This design was run with a modified .lib file in place of the original IHP SG13G2 PDK's. Gate delays, capacitances and power were changed (see the excerpt below), so these are not the results of the original IHP SG13G2. The PDK's .lef, .gds and wire RC files are unchanged.

**config.mk**
```make
export PLATFORM = ihp-sg13g2
export DESIGN_NAME = spu_mpy_pipe_flat
export DESIGN_NICKNAME = d
export VERILOG_FILES = /design/src/rtl/spu_mpy_pipe_if.sv /design/src/rtl/spu_mpy_pipe.sv /design/src/flat_wrapper.sv
export SDC_FILE = /design/constraint.sdc
export NUM_CORES = 2
export LEC_CHECK = 0
export ABC_AREA = 1
export BUFFER_PORTS_ARGS = -buffer_cell sg13g2_buf_2
export CAP_MARGIN = 20
export CORE_ASPECT_RATIO = 1.5
export CORE_UTILIZATION = 45
export CTS_BUF_LIST = sg13g2_buf_8
export DETAILED_ROUTE_END_ITERATION = 8
export HOLD_SLACK_MARGIN = 0.08
export LIB_FILES = /design/modified/sg13g2_stdcell_typ_1p20V_25C.lib
export MAX_ROUTING_LAYER = Metal4
export PLACE_DENSITY_LB_ADDON = 0.15
export SLEW_MARGIN = 10
export SYNTH_ARGS = -nofsm -noshare
export SYNTH_HDL_FRONTEND = slang
export SYNTH_SLANG_ARGS = --single-unit
```
**constraint.sdc**
```tcl
create_clock -name clk -period 3.5 [get_ports clk]
set_input_delay 0 -clock clk [delete_from_list [all_inputs] [get_ports clk]]
set_output_delay 0 -clock clk [all_outputs]
set_load 0.02 [all_outputs]
```
**src/rtl/spu_mpy_pipe_if.sv**
```systemverilog
// Issue/writeback bundle for the SPU even-pipe multiply stage.
// The issue/control side drives the instruction fields plus stall and flush.
// The multiply stage returns the result, its RT address and a busy flag.
interface spu_mpy_pipe_if #(
  parameter int ADDR_W = 7
);
  logic              in_valid;
  logic [2:0]        in_op;
  logic [127:0]      in_ra;
  logic [127:0]      in_rb;
  logic [9:0]        in_imm;
  logic [ADDR_W-1:0] in_rt_addr;
  logic              stall;
  logic              flush;
  logic              out_valid;
  logic [ADDR_W-1:0] out_rt_addr;
  logic [127:0]      out_result;
  logic              busy;

  modport master (
    output in_valid, in_op, in_ra, in_rb, in_imm, in_rt_addr, stall, flush,
    input  out_valid, out_rt_addr, out_result, busy
  );

  modport slave (
    input  in_valid, in_op, in_ra, in_rb, in_imm, in_rt_addr, stall, flush,
    output out_valid, out_rt_addr, out_result, busy
  );
endinterface

```
**src/rtl/spu_mpy_pipe.sv**
```systemverilog
// SPU even-pipe fixed-point multiply stage.
// Stage 1 forms four independent 16x16 word-slot products.
// Stages 2..LATENCY only delay valid, RT address and result.
// Stall freezes every stage, and flush clears every valid bit.
// Reset clears both the control state and the data state.
module spu_mpy_pipe #(
  parameter int LATENCY = 7,
  parameter int ADDR_W  = 7
) (
  input logic            clk,
  input logic            rst,
  spu_mpy_pipe_if.slave  bus
);

  localparam logic [2:0] OP_MPY    = 3'd0;
  localparam logic [2:0] OP_MPYU   = 3'd1;
  localparam logic [2:0] OP_MPYH   = 3'd2;
  localparam logic [2:0] OP_MPYS   = 3'd3;
  localparam logic [2:0] OP_MPYHH  = 3'd4;
  localparam logic [2:0] OP_MPYHHU = 3'd5;
  localparam logic [2:0] OP_MPYI   = 3'd6;

  // Every operand is extended to 17 bits, so signed and unsigned forms share one multiplier.
  // The 32-bit product is exact for every opcode.
  function automatic logic [31:0] slot_product(
    input logic [2:0]  op,
    input logic [31:0] ra,
    input logic [31:0] rb,
    input logic [9:0]  imm
  );
    logic signed [16:0] a;
    logic signed [16:0] b;
    logic signed [31:0] p;
    logic        [31:0] r;
    a = '0;
    b = '0;
    case (op)
      OP_MPY:    begin a = {ra[15], ra[15:0]};   b = {rb[15], rb[15:0]};   end
      OP_MPYU:   begin a = {1'b0, ra[15:0]};     b = {1'b0, rb[15:0]};     end
      OP_MPYH:   begin a = {1'b0, ra[31:16]};    b = {1'b0, rb[15:0]};     end
      OP_MPYS:   begin a = {ra[15], ra[15:0]};   b = {rb[15], rb[15:0]};   end
      OP_MPYHH:  begin a = {ra[31], ra[31:16]};  b = {rb[31], rb[31:16]};  end
      OP_MPYHHU: begin a = {1'b0, ra[31:16]};    b = {1'b0, rb[31:16]};    end
      OP_MPYI:   begin a = {ra[15], ra[15:0]};   b = {{7{imm[9]}}, imm};   end
      default:   begin a = '0;                   b = '0;                   end
    endcase
    p = a * b;
    case (op)
      OP_MPYH: r = {p[15:0], 16'h0000};
      OP_MPYS: r = {{16{p[31]}}, p[31:16]};
      default: r = p;
    endcase
    return r;
  endfunction

  logic [127:0]      w_prod_p0;
  logic              w_busy;
  logic              r_vld_p [1:LATENCY];
  logic [ADDR_W-1:0] r_rt_p  [1:LATENCY];
  logic [127:0]      r_res_p [1:LATENCY];

  // Stage 0 -> 1: compute all four slot products from the issued operands.
  always_comb begin
    w_prod_p0 = '0;
    for (int s = 0; s < 4; s++) begin
      w_prod_p0[32*s +: 32] = slot_product(bus.in_op, bus.in_ra[32*s +: 32],
                                           bus.in_rb[32*s +: 32], bus.in_imm);
    end
  end

  // Pipeline advance: reset wins over flush, flush wins over stall, and stall holds every stage.
  always_ff @(posedge clk) begin
    if (rst) begin
      for (int i = 1; i <= LATENCY; i++) begin
        r_vld_p[i] <= 1'b0;
        r_rt_p[i]  <= '0;
        r_res_p[i] <= '0;
      end
    end else if (bus.flush) begin
      for (int i = 1; i <= LATENCY; i++) begin
        r_vld_p[i] <= 1'b0;
      end
    end else if (!bus.stall) begin
      r_vld_p[1] <= bus.in_valid;
      r_rt_p[1]  <= bus.in_rt_addr;
      r_res_p[1] <= w_prod_p0;
      // Stages 2..LATENCY: pure delay of valid, RT address and result.
      for (int i = 2; i <= LATENCY; i++) begin
        r_vld_p[i] <= r_vld_p[i-1];
        r_rt_p[i]  <= r_rt_p[i-1];
        r_res_p[i] <= r_res_p[i-1];
      end
    end
  end

  // Busy flag: asserted while any stage holds a live instruction.
  always_comb begin
    w_busy = 1'b0;
    for (int i = 1; i <= LATENCY; i++) begin
      w_busy = w_busy | r_vld_p[i];
    end
  end

  // Writeback outputs are forced to zero while there is no valid result.
  assign bus.out_valid   = r_vld_p[LATENCY];
  assign bus.out_rt_addr = r_vld_p[LATENCY] ? r_rt_p[LATENCY]  : '0;
  assign bus.out_result  = r_vld_p[LATENCY] ? r_res_p[LATENCY] : '0;
  assign bus.busy        = w_busy;

endmodule

```
**src/flat_wrapper.sv**
```systemverilog
// flat-port wrapper written by rule: the top's interface ports become plain ports
module spu_mpy_pipe_flat 
#(
  parameter int LATENCY = 7,
  parameter int ADDR_W  = 7
)
  (clk, rst, bus_in_valid, bus_in_op, bus_in_ra, bus_in_rb, bus_in_imm, bus_in_rt_addr, bus_stall, bus_flush, bus_out_valid, bus_out_rt_addr, bus_out_result, bus_busy);
  spu_mpy_pipe_if #(.ADDR_W(ADDR_W)) bus_i ();
  input logic clk;
  input logic rst;
  input wire logic [$bits(bus_i.in_valid)-1:0] bus_in_valid;
  input wire logic [$bits(bus_i.in_op)-1:0] bus_in_op;
  input wire logic [$bits(bus_i.in_ra)-1:0] bus_in_ra;
  input wire logic [$bits(bus_i.in_rb)-1:0] bus_in_rb;
  input wire logic [$bits(bus_i.in_imm)-1:0] bus_in_imm;
  input wire logic [$bits(bus_i.in_rt_addr)-1:0] bus_in_rt_addr;
  input wire logic [$bits(bus_i.stall)-1:0] bus_stall;
  input wire logic [$bits(bus_i.flush)-1:0] bus_flush;
  output wire logic [$bits(bus_i.out_valid)-1:0] bus_out_valid;
  output wire logic [$bits(bus_i.out_rt_addr)-1:0] bus_out_rt_addr;
  output wire logic [$bits(bus_i.out_result)-1:0] bus_out_result;
  output wire logic [$bits(bus_i.busy)-1:0] bus_busy;
  assign bus_i.in_valid = bus_in_valid;
  assign bus_i.in_op = bus_in_op;
  assign bus_i.in_ra = bus_in_ra;
  assign bus_i.in_rb = bus_in_rb;
  assign bus_i.in_imm = bus_in_imm;
  assign bus_i.in_rt_addr = bus_in_rt_addr;
  assign bus_i.stall = bus_stall;
  assign bus_i.flush = bus_flush;
  assign bus_out_valid = bus_i.out_valid;
  assign bus_out_rt_addr = bus_i.out_rt_addr;
  assign bus_out_result = bus_i.out_result;
  assign bus_busy = bus_i.busy;
  spu_mpy_pipe #(.LATENCY(LATENCY), .ADDR_W(ADDR_W)) u_core (.clk(clk), .rst(rst), .bus(bus_i));
endmodule
```
**ihp-sg13g2_excerpts/config.mk**
```make
# Some lines of ihp-sg13g2/config.mk
# The design's config.mk overrides what is set with ?=.
export DONT_USE_CELLS += \
sg13g2_lgcp_1 \
sg13g2_sighold \
sg13g2_slgcp_1 \
sg13g2_dfrbp_2
export IO_PLACER_V ?= Metal2
export IO_PLACER_H ?= Metal3
export MIN_ROUTING_LAYER    ?= Metal2
export MAX_ROUTING_LAYER    ?= Metal5
```
**ihp-sg13g2_excerpts/tech.lef**
```lef
# Some lines of ihp-sg13g2/lef/sg13g2_tech.lef
LAYER Metal1
  TYPE ROUTING ;
  DIRECTION HORIZONTAL ;
  PITCH 0.42 ;
  WIDTH 0.16 ;
END Metal1
LAYER Metal2
  TYPE ROUTING ;
  DIRECTION VERTICAL ;
  PITCH 0.48 ;
  WIDTH 0.20 ;
END Metal2
LAYER Metal3
  TYPE ROUTING ;
  DIRECTION HORIZONTAL ;
  PITCH 0.42 ;
  WIDTH 0.20 ;
END Metal3
LAYER Metal4
  TYPE ROUTING ;
  DIRECTION VERTICAL ;
  PITCH 0.48 ;
  WIDTH 0.20 ;
END Metal4
LAYER Metal5
  TYPE ROUTING ;
  DIRECTION HORIZONTAL ;
  PITCH 0.42 ;
  WIDTH 0.20 ;
END Metal5
# Some lines of ihp-sg13g2/lef/sg13g2_stdcell.lef
SITE CoreSite
  CLASS CORE ;
  SIZE 0.48 BY 3.78 ;
END CoreSite
```
**ihp-sg13g2_excerpts/setRC.tcl**
```tcl
# Some lines of ihp-sg13g2/setRC.tcl
# kohm/um and pF/um, for estimates until the routed wires are extracted.
set_layer_rc -layer Metal2 -resistance 2.53519E-03 -capacitance 1.69121E-04
set_layer_rc -layer Metal3 -resistance 1.54329E-03 -capacitance 1.82832E-04
set_layer_rc -layer Metal4 -resistance 6.31424E-04 -capacitance 1.66454E-04
set_layer_rc -layer Metal5 -resistance 6.84051E-04 -capacitance 8.57431E-05
set_wire_rc -signal -resistance 2.07259E-03 -capacitance 1.73072E-04
set_wire_rc -clock -resistance 2.48603E-03 -capacitance 1.44812E-04
```
**ihp-sg13g2_excerpts/modified/cells.lib**
```liberty
/* modified .lib (not the original values) */
/* An excerpt, not the whole library; the values are the modified ones that the flow read. It holds,
   for a selection of cell families, the type with the most total area after synthesis. Some cells
   of the worst setup path after layout are included. Some of that path's arcs have their delay
   table, with only the index points near the path's slews and loads. Of an arc's conditions, only
   those that set its delay on the path are kept. The other tables are samples, cut to their first
   index points. Everything else is left out. */
/* /design/modified/sg13g2_stdcell_typ_1p20V_25C.lib (modified) */
library (sg13g2_stdcell_typ_1p20V_25C) {
  delay_model : table_lookup;
  capacitive_load_unit (1,pf);
  leakage_power_unit : "1pW";
  time_unit : "1ns";
  voltage_unit : "1V";
  input_threshold_pct_fall : 50;
  input_threshold_pct_rise : 50;
  nom_voltage : 1.2;
  output_threshold_pct_fall : 50;
  output_threshold_pct_rise : 50;
  slew_lower_threshold_pct_fall : 20;
  slew_lower_threshold_pct_rise : 20;
  slew_upper_threshold_pct_fall : 80;
  slew_upper_threshold_pct_rise : 80;
  power_lut_template (POWER_7x7ds1) {
    variable_1 : input_transition_time;
    variable_2 : total_output_net_capacitance;
  }
  lu_table_template (TIMING_DELAY_7x7ds1) {
    variable_1 : input_net_transition;
    variable_2 : total_output_net_capacitance;
  }
  power_lut_template (passive_POWER_7x1ds1) {
    variable_1 : input_transition_time;
  }
  cell (sg13g2_a21o_1) {
    area : 12.7008;
    pin (X) {
      direction : "output";
      function : "((A1*A2)+B1)";
      max_capacitance : 0.3;
      timing () {
        related_pin : "B1";
        timing_sense : positive_unate;
        timing_type : combinational;
        when : "(A1 * !A2)";
        cell_rise (TIMING_DELAY_7x7ds1) {
          index_1 ("0.0186, 0.0966");
          index_2 ("0.001, 0.0234");
          values ( \
            "0.0380836, 0.085811", \
            "0.062603, 0.111454" \
          );
        }
      }
    }
    pin (A1) {
      direction : "input";
      capacitance : 0.00271758;
      rise_capacitance : 0.00270998;
      fall_capacitance : 0.00272519;
    }
    pin (A2) {
      direction : "input";
      capacitance : 0.00280734;
      rise_capacitance : 0.00285139;
      fall_capacitance : 0.00276328;
    }
    pin (B1) {
      direction : "input";
      capacitance : 0.00263163;
      rise_capacitance : 0.00269596;
      fall_capacitance : 0.00256731;
    }
  }
  cell (sg13g2_a21oi_1) {
    area : 9.072;
    cell_leakage_power : 135.083;
    pin (Y) {
      direction : "output";
      function : "!((A1*A2)+B1)";
      max_capacitance : 0.3;
    }
    pin (A1) {
      direction : "input";
      capacitance : 0.00301392;
      rise_capacitance : 0.00298592;
      fall_capacitance : 0.00304192;
    }
    pin (A2) {
      direction : "input";
      capacitance : 0.00304949;
      rise_capacitance : 0.00309582;
      fall_capacitance : 0.00300316;
    }
    pin (B1) {
      direction : "input";
      capacitance : 0.00287829;
      rise_capacitance : 0.0029488;
      fall_capacitance : 0.00280779;
    }
  }
  cell (sg13g2_and2_1) {
    area : 9.072;
    cell_leakage_power : 148.619;
    pin (X) {
      direction : "output";
      function : "(A*B)";
      max_capacitance : 0.3;
      timing () {
        related_pin : "A";
        timing_sense : positive_unate;
        timing_type : combinational;
        cell_rise (TIMING_DELAY_7x7ds1) {
          index_1 ("0.0186, 0.0966, 0.174");
          index_2 ("0.001, 0.0234");
          values ( \
            "0.0815459, 0.166151", \
            "0.121139, 0.206941", \
            "0.147122, 0.23394" \
          );
        }
      }
    }
    pin (A) {
      direction : "input";
      capacitance : 0.00366129;
      rise_capacitance : 0.00366389;
      fall_capacitance : 0.00365867;
    }
    pin (B) {
      direction : "input";
      capacitance : 0.00365201;
      rise_capacitance : 0.00372888;
      fall_capacitance : 0.00357515;
    }
  }
  cell (sg13g2_buf_1) {
    area : 7.2576;
    cell_leakage_power : 195.261;
    pin (X) {
      direction : "output";
      function : "A";
      max_capacitance : 0.3;
      timing () {
        related_pin : "A";
        timing_sense : positive_unate;
        timing_type : combinational;
        cell_rise (TIMING_DELAY_7x7ds1) {
          index_1 ("0.0186, 0.0966");
          index_2 ("0.001, 0.0234");
          values ( \
            "0.0387667, 0.0899457", \
            "0.06472, 0.116398" \
          );
        }
      }
    }
    pin (A) {
      direction : "input";
      capacitance : 0.00346299;
      rise_capacitance : 0.00350788;
      fall_capacitance : 0.0034181;
    }
  }
  cell (sg13g2_buf_8) {
    area : 23.5872;
    pin (X) {
      direction : "output";
      function : "A";
      max_capacitance : 2.4;
      timing () {
        related_pin : "A";
        timing_sense : positive_unate;
        timing_type : combinational;
        cell_fall (TIMING_DELAY_7x7ds1) {
          index_1 ("0.0186, 0.0966");
          index_2 ("0.001, 0.1872");
          values ( \
            "0.0491718, 0.100296", \
            "0.0781544, 0.130222" \
          );
        }
      }
    }
    pin (A) {
      direction : "input";
      capacitance : 0.0131056;
      rise_capacitance : 0.0133245;
      fall_capacitance : 0.0128868;
    }
  }
  cell (sg13g2_dfrbpq_1) {
    area : 48.9888;
    cell_leakage_power : 1056.77;
    pin (Q) {
      direction : "output";
      function : "IQ";
      max_capacitance : 0.3;
      timing () {
        related_pin : "CLK";
        timing_sense : non_unate;
        timing_type : rising_edge;
        cell_rise (TIMING_DELAY_7x7ds1) {
          index_1 ("0.0186, 0.0966, 0.174");
          index_2 ("0.001, 0.0234, 0.039");
          values ( \
            "0.178196, 0.252574, 0.301954", \
            "0.221027, 0.29606, 0.345573", \
            "0.250289, 0.325185, 0.374685" \
          );
        }
      }
    }
    pin (CLK) {
      direction : "input";
      capacitance : 0.00299125;
      rise_capacitance : 0.0032069;
      fall_capacitance : 0.00273967;
      internal_power () {
        rise_power (passive_POWER_7x1ds1) {
          index_1 ("0.0186, 0.0966, 0.174");
          values ( \
            "0.0132562, 0.0127926, 0.0128243" \
          );
        }
      }
    }
    pin (D) {
      direction : "input";
      capacitance : 0.00153319;
      rise_capacitance : 0.00152229;
      fall_capacitance : 0.0015441;
    }
    pin (RESET_B) {
      direction : "input";
      capacitance : 0.00549359;
      rise_capacitance : 0.00550432;
      fall_capacitance : 0.00548465;
    }
    ff (IQ,IQN) {
      clear : "RESET_B'";
      clocked_on : "CLK";
      next_state : "D";
    }
  }
  cell (sg13g2_inv_1) {
    area : 5.4432;
    cell_leakage_power : 63.0032;
    pin (Y) {
      direction : "output";
      function : "!(A)";
      max_capacitance : 0.3;
    }
    pin (A) {
      direction : "input";
      capacitance : 0.00295347;
      rise_capacitance : 0.00300678;
      fall_capacitance : 0.00290018;
    }
  }
  cell (sg13g2_inv_8) {
    area : 18.144;
    pin (Y) {
      direction : "output";
      function : "!(A)";
      max_capacitance : 2.4;
      timing () {
        related_pin : "A";
        timing_sense : negative_unate;
        timing_type : combinational;
        cell_rise (TIMING_DELAY_7x7ds1) {
          index_1 ("0.0186, 0.0966");
          index_2 ("0.001, 0.1872, 0.312");
          values ( \
            "0.0120855, 0.0626246, 0.0947792", \
            "0.0222367, 0.0939911, 0.127446" \
          );
        }
      }
    }
    pin (A) {
      direction : "input";
      capacitance : 0.0231242;
      rise_capacitance : 0.0235377;
      fall_capacitance : 0.0227108;
    }
  }
  cell (sg13g2_nand2_1) {
    area : 7.2576;
    cell_leakage_power : 141.367;
    pin (Y) {
      direction : "output";
      function : "!(A*B)";
      max_capacitance : 0.3;
      timing () {
        related_pin : "A";
        timing_sense : negative_unate;
        timing_type : combinational;
        cell_rise (TIMING_DELAY_7x7ds1) {
          index_1 ("0.0186, 0.0966, 0.174");
          index_2 ("0.001, 0.0234");
          values ( \
            "0.0263529, 0.100758", \
            "0.0506985, 0.150235", \
            "0.062848, 0.189437" \
          );
        }
      }
    }
    pin (A) {
      direction : "input";
      capacitance : 0.00421346;
      rise_capacitance : 0.00427435;
      fall_capacitance : 0.00415256;
    }
    pin (B) {
      direction : "input";
      capacitance : 0.00434806;
      rise_capacitance : 0.0045202;
      fall_capacitance : 0.00417589;
    }
  }
  cell (sg13g2_nor2_1) {
    area : 7.2576;
    cell_leakage_power : 155.067;
    pin (Y) {
      direction : "output";
      function : "!(A+B)";
      max_capacitance : 0.3;
      timing () {
        related_pin : "B";
        timing_sense : negative_unate;
        timing_type : combinational;
        cell_rise (TIMING_DELAY_7x7ds1) {
          index_1 ("0.0186, 0.0966, 0.174");
          index_2 ("0.001, 0.0234");
          values ( \
            "0.0265828, 0.125913", \
            "0.0437387, 0.152391", \
            "0.0530057, 0.177337" \
          );
        }
      }
      internal_power () {
        related_pin : "B";
        rise_power (POWER_7x7ds1) {
          index_1 ("0.0186, 0.0966");
          index_2 ("0.001, 0.0234, 0.039");
          values ( \
            "0.00276967, 0.00328771, 0.00329082", \
            "0.00266624, 0.00297364, 0.00301768" \
          );
        }
      }
    }
    pin (A) {
      direction : "input";
      capacitance : 0.00462183;
      rise_capacitance : 0.00457851;
      fall_capacitance : 0.00466515;
    }
    pin (B) {
      direction : "input";
      capacitance : 0.00443697;
      rise_capacitance : 0.00454901;
      fall_capacitance : 0.00432492;
    }
  }
  cell (sg13g2_o21ai_1) {
    area : 9.072;
    cell_leakage_power : 225.419;
    pin (Y) {
      direction : "output";
      function : "!((A1+A2)*B1)";
      max_capacitance : 0.3;
      timing () {
        related_pin : "A1";
        timing_sense : negative_unate;
        timing_type : combinational;
        cell_rise (TIMING_DELAY_7x7ds1) {
          index_1 ("0.0186, 0.0966, 0.174");
          index_2 ("0.001, 0.0234, 0.039");
          values ( \
            "0.0507995, 0.169957, 0.251548", \
            "0.0724647, 0.194584, 0.276391", \
            "0.0865518, 0.215661, 0.297767" \
          );
        }
      }
    }
    pin (A1) {
      direction : "input";
      capacitance : 0.00340527;
      rise_capacitance : 0.00349882;
      fall_capacitance : 0.00331171;
    }
    pin (A2) {
      direction : "input";
      capacitance : 0.00337401;
      rise_capacitance : 0.00356282;
      fall_capacitance : 0.0031852;
    }
    pin (B1) {
      direction : "input";
      capacitance : 0.00324173;
      rise_capacitance : 0.00333262;
      fall_capacitance : 0.00315084;
    }
  }
  cell (sg13g2_or2_1) {
    area : 9.072;
    cell_leakage_power : 190.726;
    pin (X) {
      direction : "output";
      function : "(A+B)";
      max_capacitance : 0.3;
      timing () {
        related_pin : "A";
        timing_sense : positive_unate;
        timing_type : combinational;
        cell_rise (TIMING_DELAY_7x7ds1) {
          index_1 ("0.0186, 0.0966");
          index_2 ("0.001, 0.0234");
          values ( \
            "0.069331, 0.150479", \
            "0.115042, 0.196834" \
          );
        }
      }
    }
    pin (A) {
      direction : "input";
      capacitance : 0.00269094;
      rise_capacitance : 0.00268064;
      fall_capacitance : 0.00270123;
    }
    pin (B) {
      direction : "input";
      capacitance : 0.00250386;
      rise_capacitance : 0.00256037;
      fall_capacitance : 0.00244734;
    }
  }
  cell (sg13g2_tiehi) {
    area : 7.2576;
    cell_leakage_power : 64.4534;
    pin (L_HI) {
      direction : "output";
      function : "1";
    }
  }
  cell (sg13g2_xnor2_1) {
    area : 14.5152;
    cell_leakage_power : 360.319;
    pin (Y) {
      direction : "output";
      function : "!(A^B)";
      max_capacitance : 0.3;
      timing () {
        related_pin : "B";
        timing_sense : non_unate;
        timing_type : combinational;
        cell_rise (TIMING_DELAY_7x7ds1) {
          index_1 ("0.0186, 0.0966, 0.174");
          index_2 ("0.001, 0.0234, 0.039");
          values ( \
            "0.04714, 0.18021, 0.270233", \
            "0.0754391, 0.216223, 0.306536", \
            "0.0931871, 0.250497, 0.341779" \
          );
        }
      }
      internal_power () {
        related_pin : "B";
        rise_power (POWER_7x7ds1) {
          index_1 ("0.0186, 0.0966");
          index_2 ("0.001, 0.0234");
          values ( \
            "0.00556826, 0.00554512", \
            "0.00533223, 0.00544258" \
          );
        }
      }
    }
    pin (A) {
      direction : "input";
      capacitance : 0.00590288;
      rise_capacitance : 0.00593773;
      fall_capacitance : 0.00586803;
    }
    pin (B) {
      direction : "input";
      capacitance : 0.00534273;
      rise_capacitance : 0.00536509;
      fall_capacitance : 0.00532036;
    }
  }
}
```
The following results are with the modified .lib, not the original.
Word level (Yosys, flattened, before mapping)
Memory sizes are Yosys's and may differ from the RTL's.
Index checks and enable logic that the tools add are counted.
{"block": "word_totals", "input_bits": 281, "elab_cells": 103, "n_memories": 3, "output_inout_bits": 137, "ff_bits": 0, "ramBits": 952}
{"block": "classes", "reduce_logical": 5, "n_bitwise": 34, "n_mul": 4, "muxes": 51, "eq_ne": 6}
{"memory": "u_core.r_res_p", "depth": 7, "word_bits": 128, "rd": 7, "rd_clocked_by_memory_dff": 0, "wr": 7, "line": "spu_mpy_pipe.sv:60", "rtl": "logic [127:0] r_res_p [1:LATENCY];"}
{"memory": "u_core.r_rt_p", "depth": 7, "word_bits": 7, "rd": 7, "rd_clocked_by_memory_dff": 0, "wr": 7, "line": "spu_mpy_pipe.sv:59", "rtl": "logic [ADDR_W-1:0] r_rt_p [1:LATENCY];"}
{"memory": "u_core.r_vld_p", "depth": 7, "word_bits": 1, "rd": 7, "rd_clocked_by_memory_dff": 0, "wr": 7, "line": "spu_mpy_pipe.sv:58", "rtl": "logic r_vld_p [1:LATENCY];"}
{"op": "$mux W128", "count": 8}
{"op": "$pmux W17 S5", "count": 4}
{"op": "$pmux W17 S4", "count": 4}
{"op": "$pmux W32 S2", "count": 4}
{"op": "$mul A17 B17 Y32", "count": 4}
{"op": "$mux W7", "count": 8}
{"op": "$or A1 B1 Y1", "count": 34}
{"op": "$mux W1", "count": 23}
{"op": "$eq A3 B3 Y1 const B", "count": 3}
{"op": "$eq A3 B2 Y1 const B", "count": 2}
{"op": "$reduce_or A2 Y1", "count": 3}
{"op": "$eq A3 B1 Y1 const B", "count": 1}
{"op": "$logic_not A3 Y1", "count": 1}
{"op": "$reduce_or A3 Y1", "count": 1}

Logic depth before layout (Yosys ltp)
{"block": "depth", "word_depth": 6, "ltp_mapped": 59, "mapped_depth_nobuf": 53}

Worst setup path before layout
OpenSTA, ideal clock, no wires.
{"block": "synth_path", "path_kind": "input port to flip-flop", "from": "in bus_in_op[1]", "to": "mem u_core.r_res_p[1][117]", "required_ns": 3.359, "arrival_ns": 3.650, "stages": 39, "slack_ns": -0.290, "n_path_buf": 9, "setup_ns": 0.141, "cell_sequence": "buf_16 -> inv_8 -> nor2_2 -> inv_4 -> buf_16 -> nor2_2 -> buf_8 -> nor2_2 -> buf_8 -> buf_16 -> buf_16 -> buf_8 -> nor2b_2 -> nor2_2 -> buf_8 -> nand2_1 -> xor2_1 -> xor2_1 -> (+3 left out) -> xor2_1 -> xor2_1 -> xor2_1 -> xor2_1 -> xor2_1 -> xor2_1 -> xor2_1 -> nor2_1 -> nor2_1 -> nand2_1 -> o21ai_1 -> a21oi_2 -> a21oi_2 -> nor3_2 -> nor3_2 -> buf_8 -> nor2b_2 -> o21ai_1"}
{"element": "from (decl)", "line": "flat_wrapper.sv:12", "rtl": "input wire logic [$bits(bus_i.in_op)-1:0] bus_in_op;"}
{"element": "to (decl)", "line": "spu_mpy_pipe.sv:60"}

Use of the excerpt's cells after synthesis
{"cell": "dfrbpq_1", "count": 952, "area_um2": 46637.3}
{"cell": "nor2_1", "count": 2614, "area_um2": 18971.4}
{"cell": "xnor2_1", "count": 1035, "area_um2": 15023.2}
{"cell": "inv_1", "count": 2472, "area_um2": 13455.6}
{"cell": "a21oi_1", "count": 1361, "area_um2": 12347.0}
{"cell": "o21ai_1", "count": 1087, "area_um2": 9861.3}
{"cell": "nand2_1", "count": 717, "area_um2": 5203.7}
{"cell": "buf_1", "count": 332, "area_um2": 2409.5}
{"cell": "buf_8", "count": 61, "area_um2": 1438.8}
{"cell": "a21o_1", "count": 81, "area_um2": 1028.8}
{"cell": "and2_1", "count": 114, "area_um2": 1034.2}
{"cell": "inv_8", "count": 6, "area_um2": 108.9}
{"cell": "or2_1", "count": 5, "area_um2": 45.4}
{"cell": "tiehi", "count": 1, "area_um2": 7.3}
{"cell": "types not in the excerpt (24)", "count": 3536, "area_um2": 39326.9}
{"cell": "all cells", "count": 14374, "area_um2": 166899.2}

Slew, load and delay along the final worst setup path
Extracted parasitics: loads include the wires, and delays are computed at the effective capacitance, not at the whole load.
{"block": "layout_path_start", "path_kind": "input port to flip-flop", "input_arrival_ns": 0.0000}
{"cell": "buf_8", "pins": "A to X", "edges": "fall to fall", "input_wire_delay_ns": 0.0002, "input_slew_ns": 0.0004, "output_load_pF": 0.0404, "cell_delay_ns": 0.0530}
{"cell": "inv_8", "pins": "A to Y", "edges": "fall to rise", "input_wire_delay_ns": 0.0004, "input_slew_ns": 0.0226, "output_load_pF": 0.0193, "cell_delay_ns": 0.0176}
{"cell": "buf_2", "pins": "A to X", "edges": "rise to rise", "input_wire_delay_ns": 0.0001, "input_slew_ns": 0.0132, "output_load_pF": 0.0167, "cell_delay_ns": 0.0604}
{"cell": "nor2_2", "pins": "A to Y", "edges": "rise to fall", "input_wire_delay_ns": 0.0002, "input_slew_ns": 0.0343, "output_load_pF": 0.0263, "cell_delay_ns": 0.0468}
{"cell": "buf_4", "pins": "A to X", "edges": "fall to fall", "input_wire_delay_ns": 0.0002, "input_slew_ns": 0.0388, "output_load_pF": 0.0155, "cell_delay_ns": 0.0641}
{"cell": "nor2_2", "pins": "B to Y", "edges": "fall to rise", "input_wire_delay_ns": 0.0002, "input_slew_ns": 0.0210, "output_load_pF": 0.0340, "cell_delay_ns": 0.0981}
{"cell": "buf_8", "pins": "A to X", "edges": "rise to rise", "input_wire_delay_ns": 0.0008, "input_slew_ns": 0.1146, "output_load_pF": 0.0770, "cell_delay_ns": 0.0990}
{"cell": "buf_16", "pins": "A to X", "edges": "rise to rise", "input_wire_delay_ns": 0.0050, "input_slew_ns": 0.0426, "output_load_pF": 0.0659, "cell_delay_ns": 0.0623}
{"cell": "buf_1", "pins": "A to X", "edges": "rise to rise", "input_wire_delay_ns": 0.0002, "input_slew_ns": 0.0236, "output_load_pF": 0.0129, "cell_delay_ns": 0.0676}
{"cell": "nor2b_2", "pins": "A to Y", "edges": "rise to fall", "input_wire_delay_ns": 0.0002, "input_slew_ns": 0.0474, "output_load_pF": 0.0102, "cell_delay_ns": 0.0303}
{"cell": "nor2_2", "pins": "B to Y", "edges": "fall to rise", "input_wire_delay_ns": 0.0001, "input_slew_ns": 0.0245, "output_load_pF": 0.0331, "cell_delay_ns": 0.0970}
{"cell": "buf_8", "pins": "A to X", "edges": "rise to rise", "input_wire_delay_ns": 0.0014, "input_slew_ns": 0.1127, "output_load_pF": 0.0560, "cell_delay_ns": 0.0930}
{"cell": "(+34 left out)"}
{"cell": "buf_1", "pins": "A to X", "edges": "rise to rise", "input_wire_delay_ns": 0.0002, "input_slew_ns": 0.0383, "output_load_pF": 0.0060, "cell_delay_ns": 0.0567}
{"cell": "buf_1", "pins": "A to X", "edges": "rise to rise", "input_wire_delay_ns": 0.0001, "input_slew_ns": 0.0265, "output_load_pF": 0.0066, "cell_delay_ns": 0.0542}
{"cell": "buf_1", "pins": "A to X", "edges": "rise to rise", "input_wire_delay_ns": 0.0001, "input_slew_ns": 0.0282, "output_load_pF": 0.0077, "cell_delay_ns": 0.0572}
{"cell": "buf_1", "pins": "A to X", "edges": "rise to rise", "input_wire_delay_ns": 0.0002, "input_slew_ns": 0.0314, "output_load_pF": 0.0103, "cell_delay_ns": 0.0642}
{"cell": "buf_1", "pins": "A to X", "edges": "rise to rise", "input_wire_delay_ns": 0.0002, "input_slew_ns": 0.0393, "output_load_pF": 0.0049, "cell_delay_ns": 0.0547}
{"cell": "buf_1", "pins": "A to X", "edges": "rise to rise", "input_wire_delay_ns": 0.0000, "input_slew_ns": 0.0235, "output_load_pF": 0.0044, "cell_delay_ns": 0.0481}
{"cell": "buf_1", "pins": "A to X", "edges": "rise to rise", "input_wire_delay_ns": 0.0000, "input_slew_ns": 0.0214, "output_load_pF": 0.0068, "cell_delay_ns": 0.0529}
{"cell": "xnor2_1", "pins": "B to Y", "edges": "rise to rise", "input_wire_delay_ns": 0.0000, "input_slew_ns": 0.0284, "output_load_pF": 0.0119, "cell_delay_ns": 0.1160}
{"cell": "buf_2", "pins": "A to X", "edges": "rise to rise", "input_wire_delay_ns": 0.0002, "input_slew_ns": 0.1241, "output_load_pF": 0.0179, "cell_delay_ns": 0.1000}
{"cell": "a22oi_1", "pins": "B2 to Y", "edges": "rise to fall", "input_wire_delay_ns": 0.0007, "input_slew_ns": 0.0388, "output_load_pF": 0.0072, "cell_delay_ns": 0.0491}
{"cell": "nor2_1", "pins": "B to Y", "edges": "fall to rise", "input_wire_delay_ns": 0.0001, "input_slew_ns": 0.0627, "output_load_pF": 0.0071, "cell_delay_ns": 0.0646}
{"cell": "a21o_1", "pins": "B1 to X", "edges": "rise to rise", "input_wire_delay_ns": 0.0001, "input_slew_ns": 0.0609, "output_load_pF": 0.0052, "cell_delay_ns": 0.0605}
{"block": "layout_path_end", "arrival_ns": 4.0868, "required_ns": 3.7058, "slack_ns": -0.3810}

The following results are with the modified .lib, not the original.
==> metrics.txt <==
outcome finished, violations left; violations in the final reports setup timing; number of global-route vias before repair 97100; maximum buffer depth of the clock tree 4; Port Buffer Count approximately 420; smallest setup slack after layout -381 ps; CTS tree built; final design area excluding fillers 214000 um2; setup repair after global routing missed its margin true; slowest library cell on the worst path sg13g2_xnor2_1; count of distinct cell types in the synthesized netlist 38; arrival time of the worst setup path 4090 ps; count of endpoints failing setup in the final report 101; static leakage 13200 nW; via count between 100k and 150k; final wirelength 410 mm; well-tap cell count 0; I/O pin cnt 418; crit-path max cell delay about 150 ps; Metal4 routed WL 23.8 mm; placed wire-length estimate 355 mm; area of the core ~370000 um2; worst min-delay path category in2reg; setup skew after layout 13.7 ps; Total Negative Setup Slacks -24000 ps; Area growth, synth to finish 28.4%; clock sink count 952; clock-pin slew on the worst setup and hold paths 30 ps; aggregate global-route resource usage 0.169; first drt pass iteration count 5; number of antenna cells inserted 0; Avg Vias per Cell 5.15; Power Dens Cells 412 nW/um2; sequential standard cell area 46600 um2; Metal2 Wirelength 217 mm; post-place instance area between 200000 and 250000 um2; Yosys warning count 2; Period minus WS final 3880 ps; NumNets Final 20100; die height 781 um; final period utilization 1.11; top fanout value on the critical path 8; # DRC 0; total standard cell area after synthesis 167000 um2; GP Congestion 0.827; Fin. Hold Viols 0; remaining global-route overflow 0; relative max-transition margin 0.765; max-fanout violation count 0; WP data required 3710 ps; fraction of layout instances using a drive strength above 1 0.112; worst-margin pin slew 589 ps; number of instances in the placed design ~19000; cell mode on critical path sg13g2_buf_1; final standard cell count with taps included and fillers excluded 19800; Metal3 wire length 170 mm; max_cap viols 0; area of the die approximately 420000 um2; count of nets left with antenna violations after detail routing 0; peak supply drop between 40 and 50 mV; Post-Synthesis Mean Instance Area 11.6 um2; maximum number of pins on one net before global-route repair 9; category of the worst setup path launch point primary input; drt first-iter violations 5203; clock latency on the worst-skew pair 340 ps; starting utilization of the core area 0.454; CP endpoint kind register; total count of max-transition violations in the final report 0; maximum clock rate 258 MHz; minimum setup slack after placement -856 ps; gate count after technology mapping 14400; Root Buffer sg13g2_buf_8; detail-routed net length per standard cell roughly 21 um; # rows roughly 200; Final Util 0.582; Die X-Extent roughly 530 um; wire length of the first global-routing pass 627 mm; post-synthesis sequential area ratio 0.279; number of buffers created by CTS 160; initial antenna violation count 2; area of the multi-input gates around 100000 um2; category of the most critical setup path in2reg; fill count 22400; Synth Register Bits 952; H-tree depth 5
[registers in the layout, indices dropped and copies added, names as in the netlist]
signal and flops:
u_core.r_vld_p 7, u_core.r_res_p 896, u_core.r_rt_p 49
[critical path: cells and delay by family]
family | cells | cell delay [ps]
AO/OA/AOI/OAI | 13 | 990
XOR/XNOR | 2 | 270
buffers and inverters | 29 | 1820
AND/OR/NAND/NOR | 14 | 970
[metal layers]
metal / share of wire / vias to the layer above / GRT usage
Metal5: 0 / - / -
Metal4: 0.058 / 0 / 0.00739
Metal3: 0.41 / 2473 / 0.191
Metal2: 0.53 / 43400 / 0.305
Metal1: - / 56300 / -
[final timing paths]
kind | startpoint | to | slack (ps) | cells after the start
hold / removal | rst | u_core.r_res_p[6][11] | 270 | 5
setup / recovery | bus_in_op[2] | u_core.r_res_p[1][65] | -380 | 58
setup reg to reg | u_core.r_vld_p[0][7] | u_core.r_vld_p[0][7] | 2720 | 3
hold reg to reg | u_core.r_res_p[6][2] | u_core.r_res_p[7][2] | 300 | 2
[cells by family (layout without fill, tap and decap cells)]
| kind of cell | after synthesis | count (layout) | share of synthesized area |
|---|---|---|---|
| simple gates | 4922 | 4922 | 0.236 |
| xor+xnor | 1628 | 1628 | 0.142 |
| flops | 952 | 952 | 0.279 |
| compound gates | 3697 | 3697 | 0.217 |
| buf+inv | 3174 | 7679 | 0.126 |
| other cells | 1 | 952 | 0.0000435 |
[where the power goes]
part	internal, mW	total [mW]	switching, mW
logic	26.0	62.2	36.2
clock network	4.25	7.37	3.11
registers	18.6	18.8	0.174
total	48.9	88.3	39.5
[cell usage after synthesis, drive strengths merged]
library cell,n,area share
nor2b,953,0.053
a21o,81,0.0062
and3,2,0.00015
and2,116,0.0063
o21ai,1087,0.059
or2,5,0.00027
xnor2,1035,0.090
nand2b,44,0.0024
a221oi,10,0.00087
xor2,593,0.052
nand2,782,0.035
buf,590,0.039
nor4,6,0.00046
nor2,2753,0.12
a22oi,1062,0.069
dlygate4sd2,3,0.00026
nand3,5,0.00027
dfrbpq,952,0.28
tiehi,1,0.000043
nor3,255,0.014
a21oi,1457,0.082
nand3b,1,0.000076
inv,2581,0.086
[what timing repair did]
action	in CTS	in global routing
pin swaps	206	303
setup buffers	208	154
setup endpoints to repair	104	119
resized for setup	161	218
hold endpoints to repair	30	0
hold buffers	23	0
cloned	0	0
[cell usage in the layout, fill, tap and decap left out, types with 7 or more instances in the layout]
cell type,instances
sg13g2_nand2_2,127
sg13g2_nor2_1,2528
sg13g2_nor3_2,43
sg13g2_a21oi_2,172
sg13g2_and2_2,15
sg13g2_buf_1,3687
sg13g2_inv_4,37
sg13g2_dfrbpq_1,952
sg13g2_inv_2,79
sg13g2_nand2b_1,43
sg13g2_nand2_1,655
sg13g2_a22oi_1,1062
sg13g2_buf_4,137
sg13g2_nor3_1,212
sg13g2_tiehi,952
sg13g2_buf_8,337
sg13g2_nor2_2,225
sg13g2_inv_1,2458
sg13g2_a21o_1,81
sg13g2_nor2b_2,119
sg13g2_o21ai_1,1087
sg13g2_nor2b_1,834
sg13g2_a221oi_1,10
sg13g2_dlygate4sd3_1,23
sg13g2_xor2_1,593
sg13g2_and2_1,101
sg13g2_buf_16,8
sg13g2_buf_2,906
sg13g2_inv_8,7
sg13g2_a21oi_1,1285
sg13g2_xnor2_1,1035
[stage by stage]
step                      power [mW]  hold WS (ps)
final                           88.3           273
after floorplan                 51.2          98.6
after global placement          76.6           152
after detailed placement        77.0           156
after global routing            94.9           222
after CTS                       86.3           180
[final cells by class]
cell class              instances  share of cell area
repair buffers               4929               0.194
clock buffers                 169              0.0186
inverters                    2581              0.0676
tie cells                     952              0.0322
flip-flops and latches        952               0.218
multi-input cells           10200               0.470
Note: power is estimated with default switching activity, not from simulation.
